The PDK used here is IHP SG13G2 with a modified .lib file: the timing, capacitance and power values were changed, while the .lef, .gds and wire RC files are unchanged. All results below are for the modified .lib, and differ from what the original PDK gives.

`src/rtl/slv_i2c_reg_fsm.sv`:
```
// slv_i2c_reg_fsm: I2C slave protocol FSM in front of a small register file.
// A master write sends the register pointer as its first byte. Each later byte is
// written at the pointer, and the pointer then increments. A master read returns
// bytes from the pointer, which also increments. The pointer wraps at NUM_REGS.
// Optional feature: define SLV_I2C_GCALL_EN to acknowledge the general-call address
// (7'h00, write). General-call bytes then appear on O_GC_DATA with the O_GC_VL strobe.
module slv_i2c_reg_fsm #(
   parameter int                 DATA_SZ  = 8,
   parameter int                 ADDR_SZ  = 7,
   parameter logic [ADDR_SZ-1:0] SLV_ADDR = 7'h50,
   parameter int                 NUM_REGS = 16,
   localparam int                PTR_SZ   = (NUM_REGS > 1) ? $clog2(NUM_REGS) : 1
) (
   input  logic               CLK,
   input  logic               RST,
   input  logic               I_SCL,
   input  logic               I_SDA,
   input  logic               I_RS_IO_SCL,
   input  logic               I_FL_IO_SCL,
   input  logic               I_RS_IO_SDA,
   input  logic               I_FL_IO_SDA,
   input  logic               I_MDL_LW_IO_SCL,
   input  logic [DATA_SZ-1:0] I_RD_DATA,
   output logic               O_SDA,
   output logic               O_BUSY,
   output logic [PTR_SZ-1:0]  O_REG_ADDR,
   output logic               O_WR_EN,
   output logic [DATA_SZ-1:0] O_WR_DATA,
   output logic               O_RD_EN,
`ifdef SLV_I2C_GCALL_EN
   output logic               O_ACK_MSTR,
   output logic [DATA_SZ-1:0] O_GC_DATA,
   output logic               O_GC_VL
`else
   output logic               O_ACK_MSTR
`endif
);

   localparam int                 BCNT_SZ  = $clog2(DATA_SZ + 1);
   localparam logic [BCNT_SZ-1:0] LAST_BIT = BCNT_SZ'(DATA_SZ - 1);

   typedef enum logic [3:0] {
      IDLE, ADDR, ADDR_ACK, PTR, PTR_ACK, WR_DATA, WR_ACK, RD_DATA, MSTR_ACK, IGNORE
   } state_t;

   state_t               state_reg, state_next;
   logic [BCNT_SZ-1:0]   bit_cnt_reg, bit_cnt_next;
   logic [DATA_SZ-1:0]   shift_reg, shift_next;
   logic                 sda_reg, sda_next;
   logic                 busy_reg, busy_next;
   logic                 phase_reg, phase_next;   // ACK slot: SDA driven (slave) / sampled (master)
   logic                 rw_reg, rw_next;
   logic [PTR_SZ-1:0]    ptr_reg, ptr_next, ptr_inc;
   logic                 wr_en_reg, wr_en_next;
   logic [DATA_SZ-1:0]   wr_data_reg, wr_data_next;
   logic                 rd_en_reg, rd_en_next;
   logic                 rd_dly_reg;              // register-file data valid this cycle
   logic                 ack_mstr_reg, ack_mstr_next;
   logic                 gc_mode;

   logic                 start_evt, stop_evt, last_bit, ack_done;
   logic [DATA_SZ-1:0]   rx_byte;
   logic                 addr_ok, ptr_ok, ptr_accept;

`ifdef SLV_I2C_GCALL_EN
   logic                 gc_reg, gc_next;
   logic [DATA_SZ-1:0]   gc_data_reg, gc_data_next;
   logic                 gc_vl_reg, gc_vl_next;
   logic                 gc_hit;

   assign gc_hit  = (rx_byte[DATA_SZ-1:1] == '0) && !rx_byte[0];
   assign gc_mode = gc_reg;
   assign addr_ok = (rx_byte[DATA_SZ-1:1] == SLV_ADDR) || gc_hit;
`else
   assign gc_mode = 1'b0;
   assign addr_ok = (rx_byte[DATA_SZ-1:1] == SLV_ADDR);
`endif

   assign start_evt  = I_FL_IO_SDA & I_SCL;
   assign stop_evt   = I_RS_IO_SDA & I_SCL;
   assign last_bit   = I_RS_IO_SCL && (bit_cnt_reg == LAST_BIT);
   assign ack_done   = I_FL_IO_SCL && phase_reg;
   assign rx_byte    = {shift_reg[DATA_SZ-2:0], I_SDA};
   assign ptr_ok     = (32'(rx_byte) < NUM_REGS);
   assign ptr_accept = ptr_ok || gc_mode;
   assign ptr_inc    = (ptr_reg == PTR_SZ'(NUM_REGS - 1)) ? '0 : ptr_reg + PTR_SZ'(1);

   // State register and all datapath registers; reset releases the bus at once
   always_ff @(posedge CLK) begin
      if (RST) begin
         state_reg    <= IDLE;
         bit_cnt_reg  <= '0;
         shift_reg    <= '0;
         sda_reg      <= 1'b1;
         busy_reg     <= 1'b0;
         phase_reg    <= 1'b0;
         rw_reg       <= 1'b0;
         ptr_reg      <= '0;
         wr_en_reg    <= 1'b0;
         wr_data_reg  <= '0;
         rd_en_reg    <= 1'b0;
         rd_dly_reg   <= 1'b0;
         ack_mstr_reg <= 1'b0;
`ifdef SLV_I2C_GCALL_EN
         gc_reg       <= 1'b0;
         gc_data_reg  <= '0;
         gc_vl_reg    <= 1'b0;
`endif
      end else begin
         state_reg    <= state_next;
         bit_cnt_reg  <= bit_cnt_next;
         shift_reg    <= shift_next;
         sda_reg      <= sda_next;
         busy_reg     <= busy_next;
         phase_reg    <= phase_next;
         rw_reg       <= rw_next;
         ptr_reg      <= ptr_next;
         wr_en_reg    <= wr_en_next;
         wr_data_reg  <= wr_data_next;
         rd_en_reg    <= rd_en_next;
         rd_dly_reg   <= rd_en_reg;
         ack_mstr_reg <= ack_mstr_next;
`ifdef SLV_I2C_GCALL_EN
         gc_reg       <= gc_next;
         gc_data_reg  <= gc_data_next;
         gc_vl_reg    <= gc_vl_next;
`endif
      end
   end

   // Next-state logic: STOP beats START, START beats any bit event
   always_comb begin
      state_next = state_reg;
      if (stop_evt) begin
         state_next = IDLE;
      end else if (start_evt) begin
         state_next = ADDR;
      end else begin
         case (state_reg)
            ADDR:     if (last_bit) state_next = addr_ok ? ADDR_ACK : IGNORE;
            ADDR_ACK: if (ack_done) state_next = rw_reg ? RD_DATA : PTR;
            PTR:      if (last_bit) state_next = ptr_accept ? PTR_ACK : IGNORE;
            PTR_ACK:  if (ack_done) state_next = gc_mode ? PTR : WR_DATA;
            WR_DATA:  if (last_bit) state_next = WR_ACK;
            WR_ACK:   if (ack_done) state_next = WR_DATA;
            RD_DATA:  if (last_bit) state_next = MSTR_ACK;
            MSTR_ACK: if (ack_done) state_next = ack_mstr_reg ? IGNORE : RD_DATA;
            default:  state_next = state_reg;
         endcase
      end
   end

   // Output/datapath logic: SDA only moves on the mid-low strobe except at START/STOP
   always_comb begin
      bit_cnt_next  = bit_cnt_reg;
      shift_next    = shift_reg;
      sda_next      = sda_reg;
      busy_next     = busy_reg;
      phase_next    = phase_reg;
      rw_next       = rw_reg;
      ptr_next      = ptr_reg;
      wr_en_next    = 1'b0;
      wr_data_next  = wr_data_reg;
      rd_en_next    = 1'b0;
      ack_mstr_next = ack_mstr_reg;
`ifdef SLV_I2C_GCALL_EN
      gc_next       = gc_reg;
      gc_data_next  = gc_data_reg;
      gc_vl_next    = 1'b0;
`endif
      if (stop_evt) begin
         sda_next     = 1'b1;
         busy_next    = 1'b0;
         bit_cnt_next = '0;
         phase_next   = 1'b0;
      end else if (start_evt) begin
         sda_next     = 1'b1;
         busy_next    = 1'b1;
         bit_cnt_next = '0;
         phase_next   = 1'b0;
`ifdef SLV_I2C_GCALL_EN
         gc_next      = 1'b0;
`endif
      end else begin
         if (wr_en_reg) ptr_next = ptr_inc;
         case (state_reg)
            ADDR, PTR, WR_DATA: begin
               if (I_MDL_LW_IO_SCL) sda_next = 1'b1;
               if (I_RS_IO_SCL) begin
                  shift_next   = rx_byte;
                  bit_cnt_next = bit_cnt_reg + BCNT_SZ'(1);
               end
               if (last_bit) begin
                  bit_cnt_next = '0;
                  phase_next   = 1'b0;
                  if (state_reg == ADDR) begin
                     rw_next = rx_byte[0];
`ifdef SLV_I2C_GCALL_EN
                     gc_next = gc_hit;
`endif
                  end else if (state_reg == WR_DATA) begin
                     wr_data_next = rx_byte;
                     wr_en_next   = 1'b1;
`ifdef SLV_I2C_GCALL_EN
                  end else if (gc_reg) begin
                     gc_data_next = rx_byte;
                     gc_vl_next   = 1'b1;
`endif
                  end else if (ptr_ok) begin
                     ptr_next = rx_byte[PTR_SZ-1:0];
                  end
               end
            end
            ADDR_ACK, PTR_ACK, WR_ACK: begin
               if (I_MDL_LW_IO_SCL && !phase_reg) begin
                  sda_next   = 1'b0;
                  phase_next = 1'b1;
               end
               if (ack_done) begin
                  phase_next   = 1'b0;
                  bit_cnt_next = '0;
                  if (state_reg == ADDR_ACK && rw_reg) rd_en_next = 1'b1;
               end
            end
            RD_DATA: begin
               if (rd_dly_reg) begin
                  shift_next = I_RD_DATA;
                  ptr_next   = ptr_inc;
               end
               if (I_MDL_LW_IO_SCL) begin
                  sda_next   = shift_reg[DATA_SZ-1];
                  shift_next = {shift_reg[DATA_SZ-2:0], 1'b0};
               end
               if (I_RS_IO_SCL) bit_cnt_next = bit_cnt_reg + BCNT_SZ'(1);
               if (last_bit) begin
                  bit_cnt_next = '0;
                  phase_next   = 1'b0;
               end
            end
            MSTR_ACK: begin
               if (I_MDL_LW_IO_SCL && !phase_reg) sda_next = 1'b1;
               if (I_RS_IO_SCL && !phase_reg) begin
                  ack_mstr_next = I_SDA;
                  phase_next    = 1'b1;
               end
               if (ack_done) begin
                  phase_next   = 1'b0;
                  bit_cnt_next = '0;
                  if (!ack_mstr_reg) rd_en_next = 1'b1;
               end
            end
            IGNORE: begin
               if (I_MDL_LW_IO_SCL) sda_next = 1'b1;
            end
            default: ;
         endcase
      end
   end

   assign O_SDA      = sda_reg;
   assign O_BUSY     = busy_reg;
   assign O_REG_ADDR = ptr_reg;
   assign O_WR_EN    = wr_en_reg;
   assign O_WR_DATA  = wr_data_reg;
   assign O_RD_EN    = rd_en_reg;
   assign O_ACK_MSTR = ack_mstr_reg;
`ifdef SLV_I2C_GCALL_EN
   assign O_GC_DATA  = gc_data_reg;
   assign O_GC_VL    = gc_vl_reg;
`endif

endmodule

```
`config.mk`:
```
export PLATFORM = ihp-sg13g2
export DESIGN_NAME = slv_i2c_reg_fsm
export DESIGN_NICKNAME = d
export VERILOG_FILES = /design/src/rtl/slv_i2c_reg_fsm.sv
export SDC_FILE = /design/constraint.sdc
export NUM_CORES = 1
export LEC_CHECK = 0
export CAP_MARGIN = 15
export CORE_UTILIZATION = 62
export DETAILED_ROUTE_END_ITERATION = 10
export DONT_BUFFER_PORTS = 1
export LIB_FILES = /design/modified/sg13g2_stdcell_typ_1p20V_25C.lib
export PLACE_DENSITY = 0.78
export SYNTH_ARGS = -nofsm -noshare
export SYNTH_HDL_FRONTEND = slang
export SYNTH_SLANG_ARGS = --single-unit
```
`constraint.sdc`:
```
create_clock -name CLK -period 3 [get_ports CLK]
set_input_delay 0.15 -clock CLK [delete_from_list [all_inputs] [get_ports CLK]]
set_output_delay 0.15 -clock CLK [all_outputs]
set_load 0.01 [all_outputs]
```
`ihp-sg13g2_excerpts/config.mk`:
```
# Some lines of ihp-sg13g2/config.mk
# The design's config.mk overrides what is set with ?=.
export DONT_USE_CELLS += \
sg13g2_lgcp_1 \
sg13g2_sighold \
sg13g2_slgcp_1 \
sg13g2_dfrbp_2
export CORE_MARGIN ?= 17.5
export PLACE_DENSITY ?= 0.65
export MIN_ROUTING_LAYER    ?= Metal2
export MAX_ROUTING_LAYER    ?= Metal5
```
`ihp-sg13g2_excerpts/tech.lef`:
```
# Some lines of ihp-sg13g2/lef/sg13g2_tech.lef
LAYER Metal1
  TYPE ROUTING ;
  DIRECTION HORIZONTAL ;
  PITCH 0.42 ;
  WIDTH 0.16 ;
END Metal1
LAYER Metal2
  TYPE ROUTING ;
  DIRECTION VERTICAL ;
  PITCH 0.48 ;
  WIDTH 0.20 ;
END Metal2
LAYER Metal3
  TYPE ROUTING ;
  DIRECTION HORIZONTAL ;
  PITCH 0.42 ;
  WIDTH 0.20 ;
END Metal3
LAYER Metal4
  TYPE ROUTING ;
  DIRECTION VERTICAL ;
  PITCH 0.48 ;
  WIDTH 0.20 ;
END Metal4
LAYER Metal5
  TYPE ROUTING ;
  DIRECTION HORIZONTAL ;
  PITCH 0.42 ;
  WIDTH 0.20 ;
END Metal5
# Some lines of ihp-sg13g2/lef/sg13g2_stdcell.lef
SITE CoreSite
  CLASS CORE ;
  SIZE 0.48 BY 3.78 ;
END CoreSite
```
`ihp-sg13g2_excerpts/setRC.tcl`:
```
# Some lines of ihp-sg13g2/setRC.tcl
# Resistance in kohm and capacitance in pF, per um of wire. Final timing uses extracted values instead.
set_layer_rc -layer Metal2 -resistance 2.53519E-03 -capacitance 1.69121E-04
set_layer_rc -layer Metal3 -resistance 1.54329E-03 -capacitance 1.82832E-04
set_layer_rc -layer Metal4 -resistance 6.31424E-04 -capacitance 1.66454E-04
set_layer_rc -layer Metal5 -resistance 6.84051E-04 -capacitance 8.57431E-05
set_wire_rc -signal -resistance 2.07259E-03 -capacitance 1.73072E-04
set_wire_rc -clock -resistance 2.48603E-03 -capacitance 1.44812E-04
```
`ihp-sg13g2_excerpts/modified/cells.lib`:
```
/* modified .lib (not the original values) */
/* Excerpt of the modified library that the flow read. Cells: for some kinds of gate, the type with
   the most instances after synthesis of run 1. Some cells of the worst setup path after layout of
   run 1 are included. Some of that path's arcs have their delay table, with only the index points
   near the path's slews and loads. Where several tables fit an arc's edges, the slowest sets its
   delay; tables that set no delay on this path are left out. Further tables are examples, with
   their first few index points only. Other cells, attributes and tables are omitted. */
/* /design/modified/sg13g2_stdcell_typ_1p20V_25C.lib (modified) */
library (sg13g2_stdcell_typ_1p20V_25C) {
  delay_model : table_lookup;
  capacitive_load_unit (1,pf);
  leakage_power_unit : "1pW";
  time_unit : "1ns";
  voltage_unit : "1V";
  input_threshold_pct_fall : 50;
  input_threshold_pct_rise : 50;
  nom_voltage : 1.2;
  output_threshold_pct_fall : 50;
  output_threshold_pct_rise : 50;
  slew_lower_threshold_pct_fall : 20;
  slew_lower_threshold_pct_rise : 20;
  slew_upper_threshold_pct_fall : 80;
  slew_upper_threshold_pct_rise : 80;
  power_lut_template (POWER_7x7ds1) {
    variable_1 : input_transition_time;
    variable_2 : total_output_net_capacitance;
  }
  lu_table_template (TIMING_DELAY_7x7ds1) {
    variable_1 : input_net_transition;
    variable_2 : total_output_net_capacitance;
  }
  power_lut_template (passive_POWER_7x1ds1) {
    variable_1 : input_transition_time;
  }
  cell (sg13g2_a21oi_1) {
    area : 9.072;
    cell_leakage_power : 83.5682;
    pin (Y) {
      direction : "output";
      function : "!((A1*A2)+B1)";
      max_capacitance : 0.3;
      internal_power () {
        related_pin : "B1";
        rise_power (POWER_7x7ds1) {
          index_1 ("0.0186, 0.0966, 0.174");
          index_2 ("0.001, 0.0234, 0.039");
          values ( \
            "0.00134492, 0.00161325, 0.0015885", \
            "0.00130927, 0.00146401, 0.00149281", \
            "0.00140162, 0.0014181, 0.00145378" \
          );
        }
      }
    }
    pin (A1) {
      direction : "input";
      capacitance : 0.00340573;
    }
    pin (A2) {
      direction : "input";
      capacitance : 0.00344592;
    }
    pin (B1) {
      direction : "input";
      capacitance : 0.00325247;
    }
  }
  cell (sg13g2_a221oi_1) {
    area : 14.5152;
    pin (Y) {
      direction : "output";
      function : "!((A1*A2)+(B1*B2)+C1)";
      max_capacitance : 0.3;
      timing () {
        related_pin : "B2";
        timing_sense : negative_unate;
        timing_type : combinational;
        when : "(A1 * !A2 * B1 * !C1)";
        cell_fall (TIMING_DELAY_7x7ds1) {
          index_1 ("0.0966, 0.174");
          index_2 ("0.001, 0.0234");
          values ( \
            "0.126411, 0.28775", \
            "0.158672, 0.339267" \
          );
        }
      }
    }
    pin (A1) {
      direction : "input";
      capacitance : 0.0033522;
    }
    pin (A2) {
      direction : "input";
      capacitance : 0.00339279;
    }
    pin (B1) {
      direction : "input";
      capacitance : 0.00330472;
    }
    pin (B2) {
      direction : "input";
      capacitance : 0.00341327;
    }
    pin (C1) {
      direction : "input";
      capacitance : 0.00322717;
    }
  }
  cell (sg13g2_and2_1) {
    area : 9.072;
    cell_leakage_power : 130.73;
    pin (X) {
      direction : "output";
      function : "(A*B)";
      max_capacitance : 0.3;
      timing () {
        related_pin : "A";
        timing_sense : positive_unate;
        timing_type : combinational;
        cell_rise (TIMING_DELAY_7x7ds1) {
          index_1 ("0.0186, 0.0966");
          index_2 ("0.001, 0.0234");
          values ( \
            "0.0974573, 0.198571", \
            "0.144776, 0.24732" \
          );
        }
      }
    }
    pin (A) {
      direction : "input";
      capacitance : 0.00312735;
    }
    pin (B) {
      direction : "input";
      capacitance : 0.00311943;
    }
  }
  cell (sg13g2_buf_1) {
    area : 7.2576;
    cell_leakage_power : 115.833;
    pin (X) {
      direction : "output";
      function : "A";
      max_capacitance : 0.3;
      timing () {
        related_pin : "A";
        timing_sense : positive_unate;
        timing_type : combinational;
        cell_rise (TIMING_DELAY_7x7ds1) {
          index_1 ("0.0186, 0.0966, 0.174");
          index_2 ("0.001, 0.0234");
          values ( \
            "0.0939347, 0.217945", \
            "0.156821, 0.282041", \
            "0.196159, 0.322772" \
          );
        }
      }
    }
    pin (A) {
      direction : "input";
      capacitance : 0.00287451;
    }
  }
  cell (sg13g2_dfrbpq_1) {
    area : 48.9888;
    cell_leakage_power : 500.306;
    pin (Q) {
      direction : "output";
      function : "IQ";
      max_capacitance : 0.3;
      timing () {
        related_pin : "CLK";
        timing_sense : non_unate;
        timing_type : rising_edge;
        cell_rise (TIMING_DELAY_7x7ds1) {
          index_1 ("0.0186, 0.0966");
          index_2 ("0.0234, 0.039");
          values ( \
            "0.423172, 0.505906", \
            "0.496031, 0.578986" \
          );
        }
      }
    }
    pin (CLK) {
      direction : "input";
      capacitance : 0.0034344;
      internal_power () {
        rise_power (passive_POWER_7x1ds1) {
          index_1 ("0.0186, 0.0966, 0.174");
          values ( \
            "0.00596527, 0.00575667, 0.00577093" \
          );
        }
      }
    }
    pin (D) {
      direction : "input";
      capacitance : 0.00176033;
    }
    pin (RESET_B) {
      direction : "input";
      capacitance : 0.00630746;
    }
    ff (IQ,IQN) {
      clear : "RESET_B'";
      clocked_on : "CLK";
      next_state : "D";
    }
  }
  cell (sg13g2_inv_1) {
    area : 5.4432;
    cell_leakage_power : 73.7137;
    pin (Y) {
      direction : "output";
      function : "!(A)";
      max_capacitance : 0.3;
      timing () {
        related_pin : "A";
        timing_sense : negative_unate;
        timing_type : combinational;
        cell_rise (TIMING_DELAY_7x7ds1) {
          index_1 ("0.0186, 0.0966, 0.174");
          index_2 ("0.001, 0.0234, 0.039");
          values ( \
            "0.0310527, 0.128194, 0.193487", \
            "0.0601484, 0.192342, 0.260236", \
            "0.0746835, 0.243155, 0.318968" \
          );
        }
      }
    }
    pin (A) {
      direction : "input";
      capacitance : 0.00381371;
    }
  }
  cell (sg13g2_mux2_1) {
    area : 18.144;
    cell_leakage_power : 357.192;
    pin (X) {
      direction : "output";
      function : "(!S*A0)+(S*A1)";
      max_capacitance : 0.3;
      timing () {
        related_pin : "A0";
        timing_sense : positive_unate;
        timing_type : combinational;
        cell_rise (TIMING_DELAY_7x7ds1) {
          index_1 ("0.0186, 0.0966");
          index_2 ("0.001, 0.0234, 0.039");
          values ( \
            "0.0940926, 0.1782, 0.231068", \
            "0.136389, 0.220893, 0.273875" \
          );
        }
      }
      internal_power () {
        related_pin : "S";
        rise_power (POWER_7x7ds1) {
          index_1 ("0.0186, 0.0966");
          index_2 ("0.001, 0.0234");
          values ( \
            "0.00816909, 0.00851163", \
            "0.00808689, 0.00841206" \
          );
        }
      }
    }
    pin (A0) {
      direction : "input";
      capacitance : 0.00264152;
    }
    pin (A1) {
      direction : "input";
      capacitance : 0.00274038;
    }
    pin (S) {
      direction : "input";
      capacitance : 0.00479779;
    }
  }
  cell (sg13g2_nand2_1) {
    area : 7.2576;
    cell_leakage_power : 103.182;
    pin (Y) {
      direction : "output";
      function : "!(A*B)";
      max_capacitance : 0.3;
    }
    pin (A) {
      direction : "input";
      capacitance : 0.00271277;
    }
    pin (B) {
      direction : "input";
      capacitance : 0.00279943;
    }
  }
  cell (sg13g2_nand4_1) {
    area : 10.8864;
    pin (Y) {
      direction : "output";
      function : "!(A*B*C*D)";
      max_capacitance : 0.3;
      timing () {
        related_pin : "B";
        timing_sense : negative_unate;
        timing_type : combinational;
        cell_fall (TIMING_DELAY_7x7ds1) {
          index_1 ("0.174, 0.3294");
          index_2 ("0.0234, 0.039");
          values ( \
            "0.570219, 0.796842", \
            "0.671295, 0.907378" \
          );
        }
      }
    }
    pin (A) {
      direction : "input";
      capacitance : 0.00269877;
    }
    pin (B) {
      direction : "input";
      capacitance : 0.00282972;
    }
    pin (C) {
      direction : "input";
      capacitance : 0.00284733;
    }
    pin (D) {
      direction : "input";
      capacitance : 0.00281938;
    }
  }
  cell (sg13g2_nor3_1) {
    area : 9.072;
    cell_leakage_power : 97.9366;
    pin (Y) {
      direction : "output";
      function : "!(A+B+C)";
      max_capacitance : 0.3;
      timing () {
        related_pin : "B";
        timing_sense : negative_unate;
        timing_type : combinational;
        cell_fall (TIMING_DELAY_7x7ds1) {
          index_1 ("0.174, 0.3294, 0.6408, 1.263");
          index_2 ("0.001, 0.0234, 0.039");
          values ( \
            "0.0899464, 0.199968, 0.252811", \
            "0.116518, 0.266942, 0.334389", \
            "0.15125, 0.364493, 0.45664", \
            "0.191987, 0.498582, 0.630905" \
          );
        }
      }
    }
    pin (A) {
      direction : "input";
      capacitance : 0.00322175;
    }
    pin (B) {
      direction : "input";
      capacitance : 0.00323382;
    }
    pin (C) {
      direction : "input";
      capacitance : 0.00310167;
    }
  }
  cell (sg13g2_o21ai_1) {
    area : 9.072;
    cell_leakage_power : 177.296;
    pin (Y) {
      direction : "output";
      function : "!((A1+A2)*B1)";
      max_capacitance : 0.3;
      timing () {
        related_pin : "A1";
        timing_sense : negative_unate;
        timing_type : combinational;
        cell_rise (TIMING_DELAY_7x7ds1) {
          index_1 ("0.0186, 0.0966, 0.174");
          index_2 ("0.001, 0.0234");
          values ( \
            "0.125662, 0.420419", \
            "0.179255, 0.48134", \
            "0.214102, 0.533478" \
          );
        }
      }
    }
    pin (A1) {
      direction : "input";
      capacitance : 0.0030344;
    }
    pin (A2) {
      direction : "input";
      capacitance : 0.00300654;
    }
    pin (B1) {
      direction : "input";
      capacitance : 0.00288867;
    }
  }
  cell (sg13g2_or2_1) {
    area : 9.072;
    cell_leakage_power : 93.0649;
    pin (X) {
      direction : "output";
      function : "(A+B)";
      max_capacitance : 0.3;
      timing () {
        related_pin : "A";
        timing_sense : positive_unate;
        timing_type : combinational;
        cell_rise (TIMING_DELAY_7x7ds1) {
          index_1 ("0.0186, 0.0966, 0.174");
          index_2 ("0.001, 0.0234, 0.039");
          values ( \
            "0.082859, 0.179841, 0.243688", \
            "0.13749, 0.235241, 0.299166", \
            "0.172721, 0.27175, 0.335614" \
          );
        }
      }
    }
    pin (A) {
      direction : "input";
      capacitance : 0.00264156;
    }
    pin (B) {
      direction : "input";
      capacitance : 0.00245792;
    }
  }
  cell (sg13g2_tiehi) {
    area : 7.2576;
    cell_leakage_power : 55.7435;
    pin (L_HI) {
      direction : "output";
      function : "1";
    }
  }
  cell (sg13g2_xnor2_1) {
    area : 14.5152;
    cell_leakage_power : 161.657;
    pin (Y) {
      direction : "output";
      function : "!(A^B)";
      max_capacitance : 0.3;
      timing () {
        related_pin : "A";
        timing_sense : non_unate;
        timing_type : combinational;
        cell_rise (TIMING_DELAY_7x7ds1) {
          index_1 ("0.0186, 0.0966, 0.174");
          index_2 ("0.001, 0.0234, 0.039");
          values ( \
            "0.0739787, 0.253524, 0.375832", \
            "0.111435, 0.297273, 0.420075", \
            "0.134704, 0.335059, 0.458922" \
          );
        }
      }
    }
    pin (A) {
      direction : "input";
      capacitance : 0.00579044;
    }
    pin (B) {
      direction : "input";
      capacitance : 0.00524096;
    }
  }
}
```
# results with the modified .lib
# == After elaboration in Yosys (flattened, before gate mapping) ==
# Index checks and enable logic that the tools add are counted.
# totals
reg_bits,36
# op_classes
add_sub_neg,2
n_lt_le_gt_ge,1
n_eq_ne,36
n_mux,45
bitwise,7
n_reduce_logical,31
# op_table
cell,count
$mux 4,20
$pmux 4 s7,1
$ne 3x3->1 const B,9
$mux 8,3
$eq 4x3->1 const B,5
$ne 2x2->1 const B,10
$pmux 4 s2,2
$pmux 8 s2,1
$reduce_and 5->1,3
$mux 1,14
$eq 4x4->1 const B,3
$reduce_or 4->1,3
$reduce_bool 9->1,1
$reduce_or 3->1,3
$add 4x1->4 const B,2
$eq 4x2->1 const B,2
$lt 8x5->1 const B,1
$reduce_and 4->1,2
$reduce_and 8->1,1
$reduce_bool 8->1,1
$eq 7x7->1 const B,1
$reduce_and 7->1,1
$ne 2x1->1 const B,3
$ne 3x1->1 const B,2
17 further kinds,28

# == Longest topological paths before layout ==
# Gate-level depths: netlist of run 1.
# depth
depth_word,8
ltp_mapped,6

# == Worst setup path before layout of run 1 ==
# Ideal clock, no wire load.
# synth_timing
path_type,register to register
startpoint,reg state_reg[3]
endpoint,reg shift_reg[1]
arrival_time_ps,1913
path_slack_ps,851
path_stages_with_launch,7
n_path_buf,1
path_cell_list,dfrbpq_1 > nand2b_2 > nor3_2 > a221oi_1 > buf_4 > mux2_1 > and2_1
# synth_between
elab_chain_cells,4
word_cells_on_any_way,10
# synth_lines
element,line_no,rtl
"start, declared",46,"state_t state_reg, state_next;"
"start signal, assigned",110,state_reg <= state_next;
"$eq 4x1->1, or another cell as far along",186,case (state_reg)
$reduce_or 3->1,186,
$ne 2x2->1 (no line) or $reduce_bool 2->1 (tied branches),-,
$reduce_and 5->1 (no line),-,
"end signal, assigned",112,shift_reg <= shift_next;
"end, declared",48,"logic [DATA_SZ-1:0] shift_reg, shift_next;"
# Several ways; a longest one is shown, not always the timed one.
# A chain may end at the register's enable or synchronous reset.

# == Worst setup path in the final report of run 1 ==
# layout_timing
startpoint,reg bit_cnt_reg[0]
endpoint,reg state_reg[2]
# layout_between
elab_chain_cells,4
word_cells_on_any_way,7
# layout_lines
element,line_no,rtl
"start, declared",47,"logic [BCNT_SZ-1:0] bit_cnt_reg, bit_cnt_next;"
"start signal, assigned",111,bit_cnt_reg <= bit_cnt_next;
$eq 4x3->1 *,81,assign last_bit = I_RS_IO_SCL && (bit_cnt_reg == LAST_BIT);
$logic_and 1x1->1 *,81,
$ne 2x2->1 (no line),-,
$reduce_and 7->1 (no line) *,-,
# Mark *: on every way between the ends. The rest lies on a longest branch, timed or not.

# == Use of the excerpt's cells after synthesis of run 1 ==
# synth_cells_by_type
lib_cell,count,total_area_um2
dfrbpq_1,36,1763.6
a21oi_1,29,263.1
nand2_1,29,210.5
o21ai_1,21,190.5
mux2_1,19,344.7
nor3_1,15,136.1
and2_1,12,108.9
inv_1,12,65.3
nand4_1,5,54.4
buf_1,5,36.3
a221oi_1,4,58.1
xnor2_1,3,43.5
or2_1,3,27.2
tiehi,1,7.3
other types (19),57,627.6
all cells,251,3937.1

# == Worst setup path after layout of run 1, arc by arc ==
# Extracted parasitics: loads include the wires, and delays are computed at the effective capacitance, not at the whole load.
# layout_path_start
path_type,register to register
launch_clock_arrival_ns,0.5146
# layout_arcs
lib_cell,arc,edges,input_wire_delay_ns,in_slew_ns,fanout,load_cap_pF,cell_delay_ns
dfrbpq_1,CLK -> Q,rise -> rise,0.0000,0.0951,6,0.0248,0.5017
nand4_1,B -> Y,rise -> fall,0.0003,0.2032,5,0.0297,0.6809
nor3_1,C -> Y,fall -> rise,0.0005,0.6447,3,0.0212,0.5582
nor3_1,B -> Y,rise -> fall,0.0004,0.5078,4,0.0223,0.3139
a21oi_1,B1 -> Y,fall -> rise,0.0001,0.2361,1,0.0048,0.1996
a221oi_1,B2 -> Y,rise -> fall,0.0001,0.1556,1,0.0031,0.1677
# layout_capture
arrival_time_ns,2.9380
t_required_ns,3.2190
path_slack_ns,0.2810

# results with the modified .lib
==> results.sh, run 1 <==
export IMPL_synth_distinct_cells=33
export IMPL_critPathArrivalTime_ns=2.94
export IMPL_synth_top_cells_by_area="dfrbpq_1 45%, mux2_1 8.8%, a21oi_1 6.7%"
export IMPL_holdCritStartpoint="I_SDA"
export IMPL_post_route_period_util=0.906
export IMPL_rsz0062_at_grt="no"
export IMPL_fillCellCount=289
export IMPL_cp_data_required_time_ns=3.22
export IMPL_wl_um=7520
export IMPL_path_cells="nand4_1 > nor3_1 > nor3_1 > a21oi_1 > a221oi_1"
export IMPL_grt_util_all_layers=0.0853
export IMPL_die_h_um=115
export IMPL_grt_pass1_wl_um=12000
export IMPL_areaGrowthSynthToFinish_pct=15.8
export IMPL_drive_above_1_share=0.0472
export IMPL_drt_iter0_drc=175
export IMPL_worst_slew_pin_slew_ns=0.645
export IMPL_coreArea_um2=5990
export IMPL_setup_ws_ns=0.281
export IMPL_start_kind="flip-flop"
export IMPL_endpoint_kind="flip-flop"
export IMPL_n_tap_cell=0
export IMPL_path_class="reg2reg"
export IMPL_grt_max_degree=13
export IMPL_cts_setup_buffers=0
export IMPL_rrSetupSlack_ns=0.28
export IMPL_slowest_stage="nand4_1"
export IMPL_start_util=0.658
export IMPL_vias_per_cell=6.04
export IMPL_ys_ff_latch=36
export IMPL_ys_warn_count=1
export IMPL_drv_fanout=0
export IMPL_place_gp_congestion=0.461
export IMPL_r2r_end="state_reg[2]"
export IMPL_vias=1922
export IMPL_regArea_um2=1760
export IMPL_grt_overflow=0
export IMPL_whs_path_depth=3
export IMPL_dp_hpwl_um=5500
export IMPL_numClockSinks=36
export IMPL_crit_path_frequent_cell="nor3_1"
export IMPL_cpPeakStageDelay_ns=0.68
export IMPL_dp_slack_ns=0.463
export IMPL_rr_worst_depth=5
export IMPL_synth_area_um2=3940
export IMPL_worstPathMaxFanout=6
export IMPL_worstReg2RegStart="bit_cnt_reg[0]"
export IMPL_clk_latency_ns=0.51
export IMPL_yosysTopAreaCellShare=0.448
export IMPL_cts_root_buf="buf_4"
export IMPL_max_cap_viol_count=0
export IMPL_ys_seq_area_frac=0.448
export IMPL_leakage_nw=108
export IMPL_num_rows=20
export IMPL_cts_resized=0
export IMPL_hold_viol=0
export IMPL_fin_setup_tns_ns=0
export IMPL_port_buffers=0
export IMPL_final_cell_mix="36 x dfrbpq_1, 36 x tiehi, 29 x a21oi_1, 29 x nand2_1, 21 x o21ai_1"
export IMPL_hold_path_class="in2reg"
export IMPL_diodes=0
export IMPL_max_slew_margin=0.743
export IMPL_synth_cells=251
export IMPL_routedWlPerCell_um=23.6
export IMPL_multi_input_area_um2=2000
export IMPL_grt_pass1_vias=1992
export IMPL_irDropWorstVdd_mv=1.47
export IMPL_die_w_um=115
export IMPL_yosysTopAreaCell="dfrbpq_1"
export IMPL_first_pass_iters=4
export IMPL_holdPathEnd="O_REG_ADDR[0]"
export IMPL_clock_fmax_ghz=0.368
export IMPL_drc=0
export IMPL_status="completed"
export IMPL_setup_violations=0
export IMPL_syn_avg_cell_area_um2=15.7
export IMPL_final_period_minus_worst_setup_slack_ns=2.72
export IMPL_h_tree_depth=3
export IMPL_cts_buffer_depth=2
export IMPL_drv_slew=0
export IMPL_cts_tree="built"
export IMPL_stdcell_count=318
export IMPL_antenna_found_initial=0
export IMPL_clkTransAtPathRegs_ns=0.10
export IMPL_cts_buffers=9
export IMPL_fin_nets=333
export IMPL_p_per_area_nw_per_um2=131
export IMPL_dieArea_um2=13200
export IMPL_pin_count=34
export IMPL_final_setup_skew_ns=0.0118
export IMPL_place_inst=291
export IMPL_postRouteAntennaNets=0
[critical path, delay by kind of cell (launching register included)]
family	cells	cell delay, ns
and+or+nand+nor	3	1.55
AOI/OAI and AO/OA	2	0.37
DFF	1	0.50
[cell families after synthesis]
| group | count (synthesis) | share of synthesized area |
|---|---|---|
| other | 1 | 0.00184 |
| AO/OA/AOI/OAI | 59 | 0.144 |
| XOR/XNOR | 6 | 0.0221 |
| flip-flops | 36 | 0.448 |
| buffers and inverters | 22 | 0.0429 |
| AND/OR/NAND/NOR | 107 | 0.248 |
| multiplexers | 20 | 0.0926 |
[worst max-delay path by stage]
| stage | from | end | depth (start not counted) |
|---|---|---|---|
| 2_1_floorplan | state_reg[3] | shift_reg[1] | 6 |
| 3_3_place_gp | bit_cnt_reg[0] | state_reg[2] | 5 |
| 3_5_place_dp | bit_cnt_reg[0] | O_REG_ADDR[0] | 5 |
| 4_1_cts | bit_cnt_reg[0] | O_REG_ADDR[0] | 5 |
| 5_1_grt | bit_cnt_reg[0] | state_reg[2] | 5 |
| 6_report | bit_cnt_reg[0] | state_reg[2] | 5 |
[repair_timing]
item | CTS | global route
endpoints found under the hold margin | 18 | 1
hold buffers | 11 | 1
setup endpoints to repair | 0 | 0
[report_power, final]
group          switching, W  internal [W]
Sequential       0.00000516      0.000347
Clock              0.000135     0.0000656
Combinational     0.0000308     0.0000144
[Yosys cell counts (all sizes together)]
cell	n
or2	3
dfrbpq	36
nor2b	6
buf	10
nor2	9
nor4	5
and3	4
a22oi	4
mux2	20
a21o	1
a21oi	29
inv	12
xor2	3
xnor2	3
or3	1
nand4	5
or4	2
and2	12
nand2	30
tiehi	1
nor3	16
o21ai	21
a221oi	4
nand3	9
nand2b	5
[area by class of cell]
class / count / area share
inverter: 12 / 0.0143
clock inverter: 4 / 0.00478
sequential: 36 / 0.387
clock buffer: 9 / 0.0287
tie: 36 / 0.0573
timing repair buffer: 29 / 0.0700
multi-input combinational: 192 / 0.438
[metal layers]
| metal | track usage | vias up | wire (µm) |
|---|---|---|---|
| Metal5 | 0 | - | 0 |
| Metal4 | 0 | 0 | 166 |
| Metal2 | 0.218 | 865 | 4020 |
| Metal3 | 0.134 | 43 | 3340 |
| Metal1 | - | 1014 | - |
[per-stage QoR]
| step | power, W | utilization | cell area (µm²) | hold slack (ns) |
|---|---|---|---|---|
| 4_1_cts | 0.000600 | 0.756 | 4530 | 0.0173 |
| 3_5_place_dp | 0.000396 | 0.701 | 4200 | 0.268 |
| 5_1_grt | 0.000629 | 0.762 | 4560 | 0.0148 |
| 2_1_floorplan | 0.000388 | - | 4190 | 0.351 |
| 3_3_place_gp | 0.000395 | 0.701 | 4200 | 0.254 |
| 6_report | 0.000598 | 0.762 | 4560 | 0.0453 |
Note: power is estimated with default switching activity, not from simulation.
==> run 2: changes to the inputs <==
--- a/config.mk
+++ b/config.mk
@@ -10,7 +10,7 @@
 export DETAILED_ROUTE_END_ITERATION = 10
 export DONT_BUFFER_PORTS = 1
 export LIB_FILES = /design/modified/sg13g2_stdcell_typ_1p20V_25C.lib
-export PLACE_DENSITY = 0.78
+export PLACE_DENSITY = 0.91
 export SYNTH_ARGS = -nofsm -noshare
 export SYNTH_HDL_FRONTEND = slang
 export SYNTH_SLANG_ARGS = --single-unit
# results with the modified .lib
==> run 2 against run 1 <==
Cell area shrank 0.72%. Flip-flop and latch count is the same. Global-route usage shrank 0.088 points. Clock-buffer cell count is the same. Hold slack is essentially flat. Clock skew shrank 0.0015 ns. Largest cell class unchanged. Largest power group unchanged.
==> results.sh, run 2 (same netlist as run 1, synthesis figures left out) <==
export IMPL_hold_viol=0
export IMPL_final_setup_skew_ns=0.0103
export IMPL_clock_fmax_ghz=0.364
export IMPL_first_pass_iters=4
export IMPL_status="completed"
export IMPL_start_kind="flip-flop"
export IMPL_whs_path_depth=3
export IMPL_diodes=0
export IMPL_place_gp_congestion=0.492
export IMPL_post_route_period_util=0.915
export IMPL_cpPeakStageDelay_ns=0.69
export IMPL_drt_iter0_drc=211
export IMPL_numClockSinks=36
export IMPL_dp_hpwl_um=5540
export IMPL_fin_setup_tns_ns=0
export IMPL_die_w_um=115
export IMPL_max_slew_margin=0.741
export IMPL_cts_setup_buffers=0
export IMPL_port_buffers=0
export IMPL_dieArea_um2=13200
export IMPL_intPower_w=0.000426
export IMPL_clkTransAtPathRegs_ns=0.09
export IMPL_num_rows=20
export IMPL_grt_pass1_vias=1918
export IMPL_slowest_stage="nand4_1"
export IMPL_cts_tree="built"
export IMPL_drc=0
export IMPL_leakage_nw=118
export IMPL_postLayoutCoreUtil=0.756
export IMPL_multi_input_area_um2=2000
export IMPL_drv_fanout=0
export IMPL_critPathBufInv=0
export IMPL_drv_slew=0
export IMPL_cts_buffer_depth=2
export IMPL_h_tree_depth=3
export IMPL_p_sw_w=0.000169
export IMPL_cp_depth=5
export IMPL_cts_root_buf="buf_4"
export IMPL_p_per_area_nw_per_um2=131
export IMPL_pin_count=34
export IMPL_p_clk_frac=0.334
export IMPL_clk_latency_ns=0.50
export IMPL_grt_overflow=0
export IMPL_areaGrowthSynthToFinish_pct=15.0
export IMPL_rsz0062_at_grt="no"
export IMPL_fillCellCount=251
export IMPL_worstPathMaxFanout=6
export IMPL_cp_data_required_time_ns=3.20
export IMPL_start_util=0.658
export IMPL_grt_max_degree=13
export IMPL_n_tap_cell=0
export IMPL_p_comb_frac=0.075
export IMPL_final_cell_mix="36 x dfrbpq_1, 36 x tiehi, 29 x a21oi_1, 29 x nand2_1, 21 x o21ai_1"
export IMPL_regArea_um2=1760
export IMPL_wl_um=7810
export IMPL_grt_pass1_wl_um=12100
export IMPL_die_h_um=115
export IMPL_setup_violations=0
export IMPL_grt_util_all_layers=0.0844
export IMPL_worst_slew_pin_slew_ns=0.650
export IMPL_antenna_found_initial=0
export IMPL_vias=1996
export IMPL_vias_per_cell=6.32
export IMPL_switching_share=0.284
export IMPL_final_period_minus_worst_setup_slack_ns=2.74
export IMPL_irDropWorstVdd_mv=0.945
export IMPL_routedWlPerCell_um=24.7
export IMPL_cpLargestDelayFamily="simple AND/OR/NAND/NOR gates"
export IMPL_path_class="reg2reg"
export IMPL_critPathArrivalTime_ns=2.94
export IMPL_coreArea_um2=5990
export IMPL_p_seq_frac=0.592
export IMPL_max_cap_viol_count=0
export IMPL_fin_nets=331
export IMPL_hold_path_class="in2reg"
export IMPL_postRouteAntennaNets=0
export IMPL_endpoint_kind="flip-flop"
export IMPL_path_cells="nand4_1 > nor2_2 > nand3_1 > mux2_1 > o21ai_1"
export IMPL_rr_worst_depth=5
export IMPL_cts_buffers=9
export IMPL_drive_above_1_share=0.0475
-- run 2: tightest hold or removal path: stages --
cell,delay [ns]
nand3_1,0.07
mux2_1,0.13
or2_1,0.10
-- run 2: per-layer routing --
| layer | wire (µm) | GRT usage |
|---|---|---|
| Metal2 | 4120 | 0.227 |
| Metal3 | 3280 | 0.122 |
| Metal4 | 394 | 0.00221 |
| Metal5 | 10 | 0 |
-- run 2: layout make-up --
class,instances,area share
inverters,12,0.0144
clock inverters,4,0.00481
flip-flops and latches,36,0.390
clock buffers,9,0.0289
tie cells,36,0.0577
multi-input cells,192,0.441
repair buffers,27,0.0633
-- run 2: through the flow --
step           instances  area [µm²]  hold slack [ns]  worst slack (ns)  total power [W]
2_1_floorplan        286        4190            0.351             0.851         0.000388
3_3_place_gp         291        4200            0.258             0.465         0.000394
3_5_place_dp         291        4200            0.261             0.366         0.000395
4_1_cts              313        4500          0.00416             0.305         0.000596
5_1_grt              316        4530           0.0133           0.00348         0.000625
6_report             316        4530           0.0449             0.256         0.000595
-- run 2: what timing repair did --
item                                    CTS  global route
hold buffers                              9             1
hold endpoints to repair                 17             1
endpoints found under the setup margin    0             1
gates resized for setup                   0             0
-- run 2: worst paths after layout --
| path | to | from | slack (ns) |
|---|---|---|---|
| max reg2reg | O_REG_ADDR[1] | bit_cnt_reg[0] | 0.26 |
| min reg2reg | bit_cnt_reg[2] | bit_cnt_reg[2] | 0.65 |
| min | O_SDA | I_MDL_LW_IO_SCL | 0.04 |
| max | O_REG_ADDR[1] | bit_cnt_reg[0] | 0.26 |
-- run 2: power groups by stage --
| stage | registers (W) | logic, W | clock network [W] |
|---|---|---|---|
| after floorplan | 0.000360 | 0.0000276 | 0 |
| after global placement | 0.000361 | 0.0000333 | 0 |
| after detailed placement | 0.000361 | 0.0000339 | 0 |
| after CTS | 0.000352 | 0.0000414 | 0.000202 |
| after global routing | 0.000352 | 0.0000502 | 0.000223 |
| final | 0.000352 | 0.0000444 | 0.000199 |
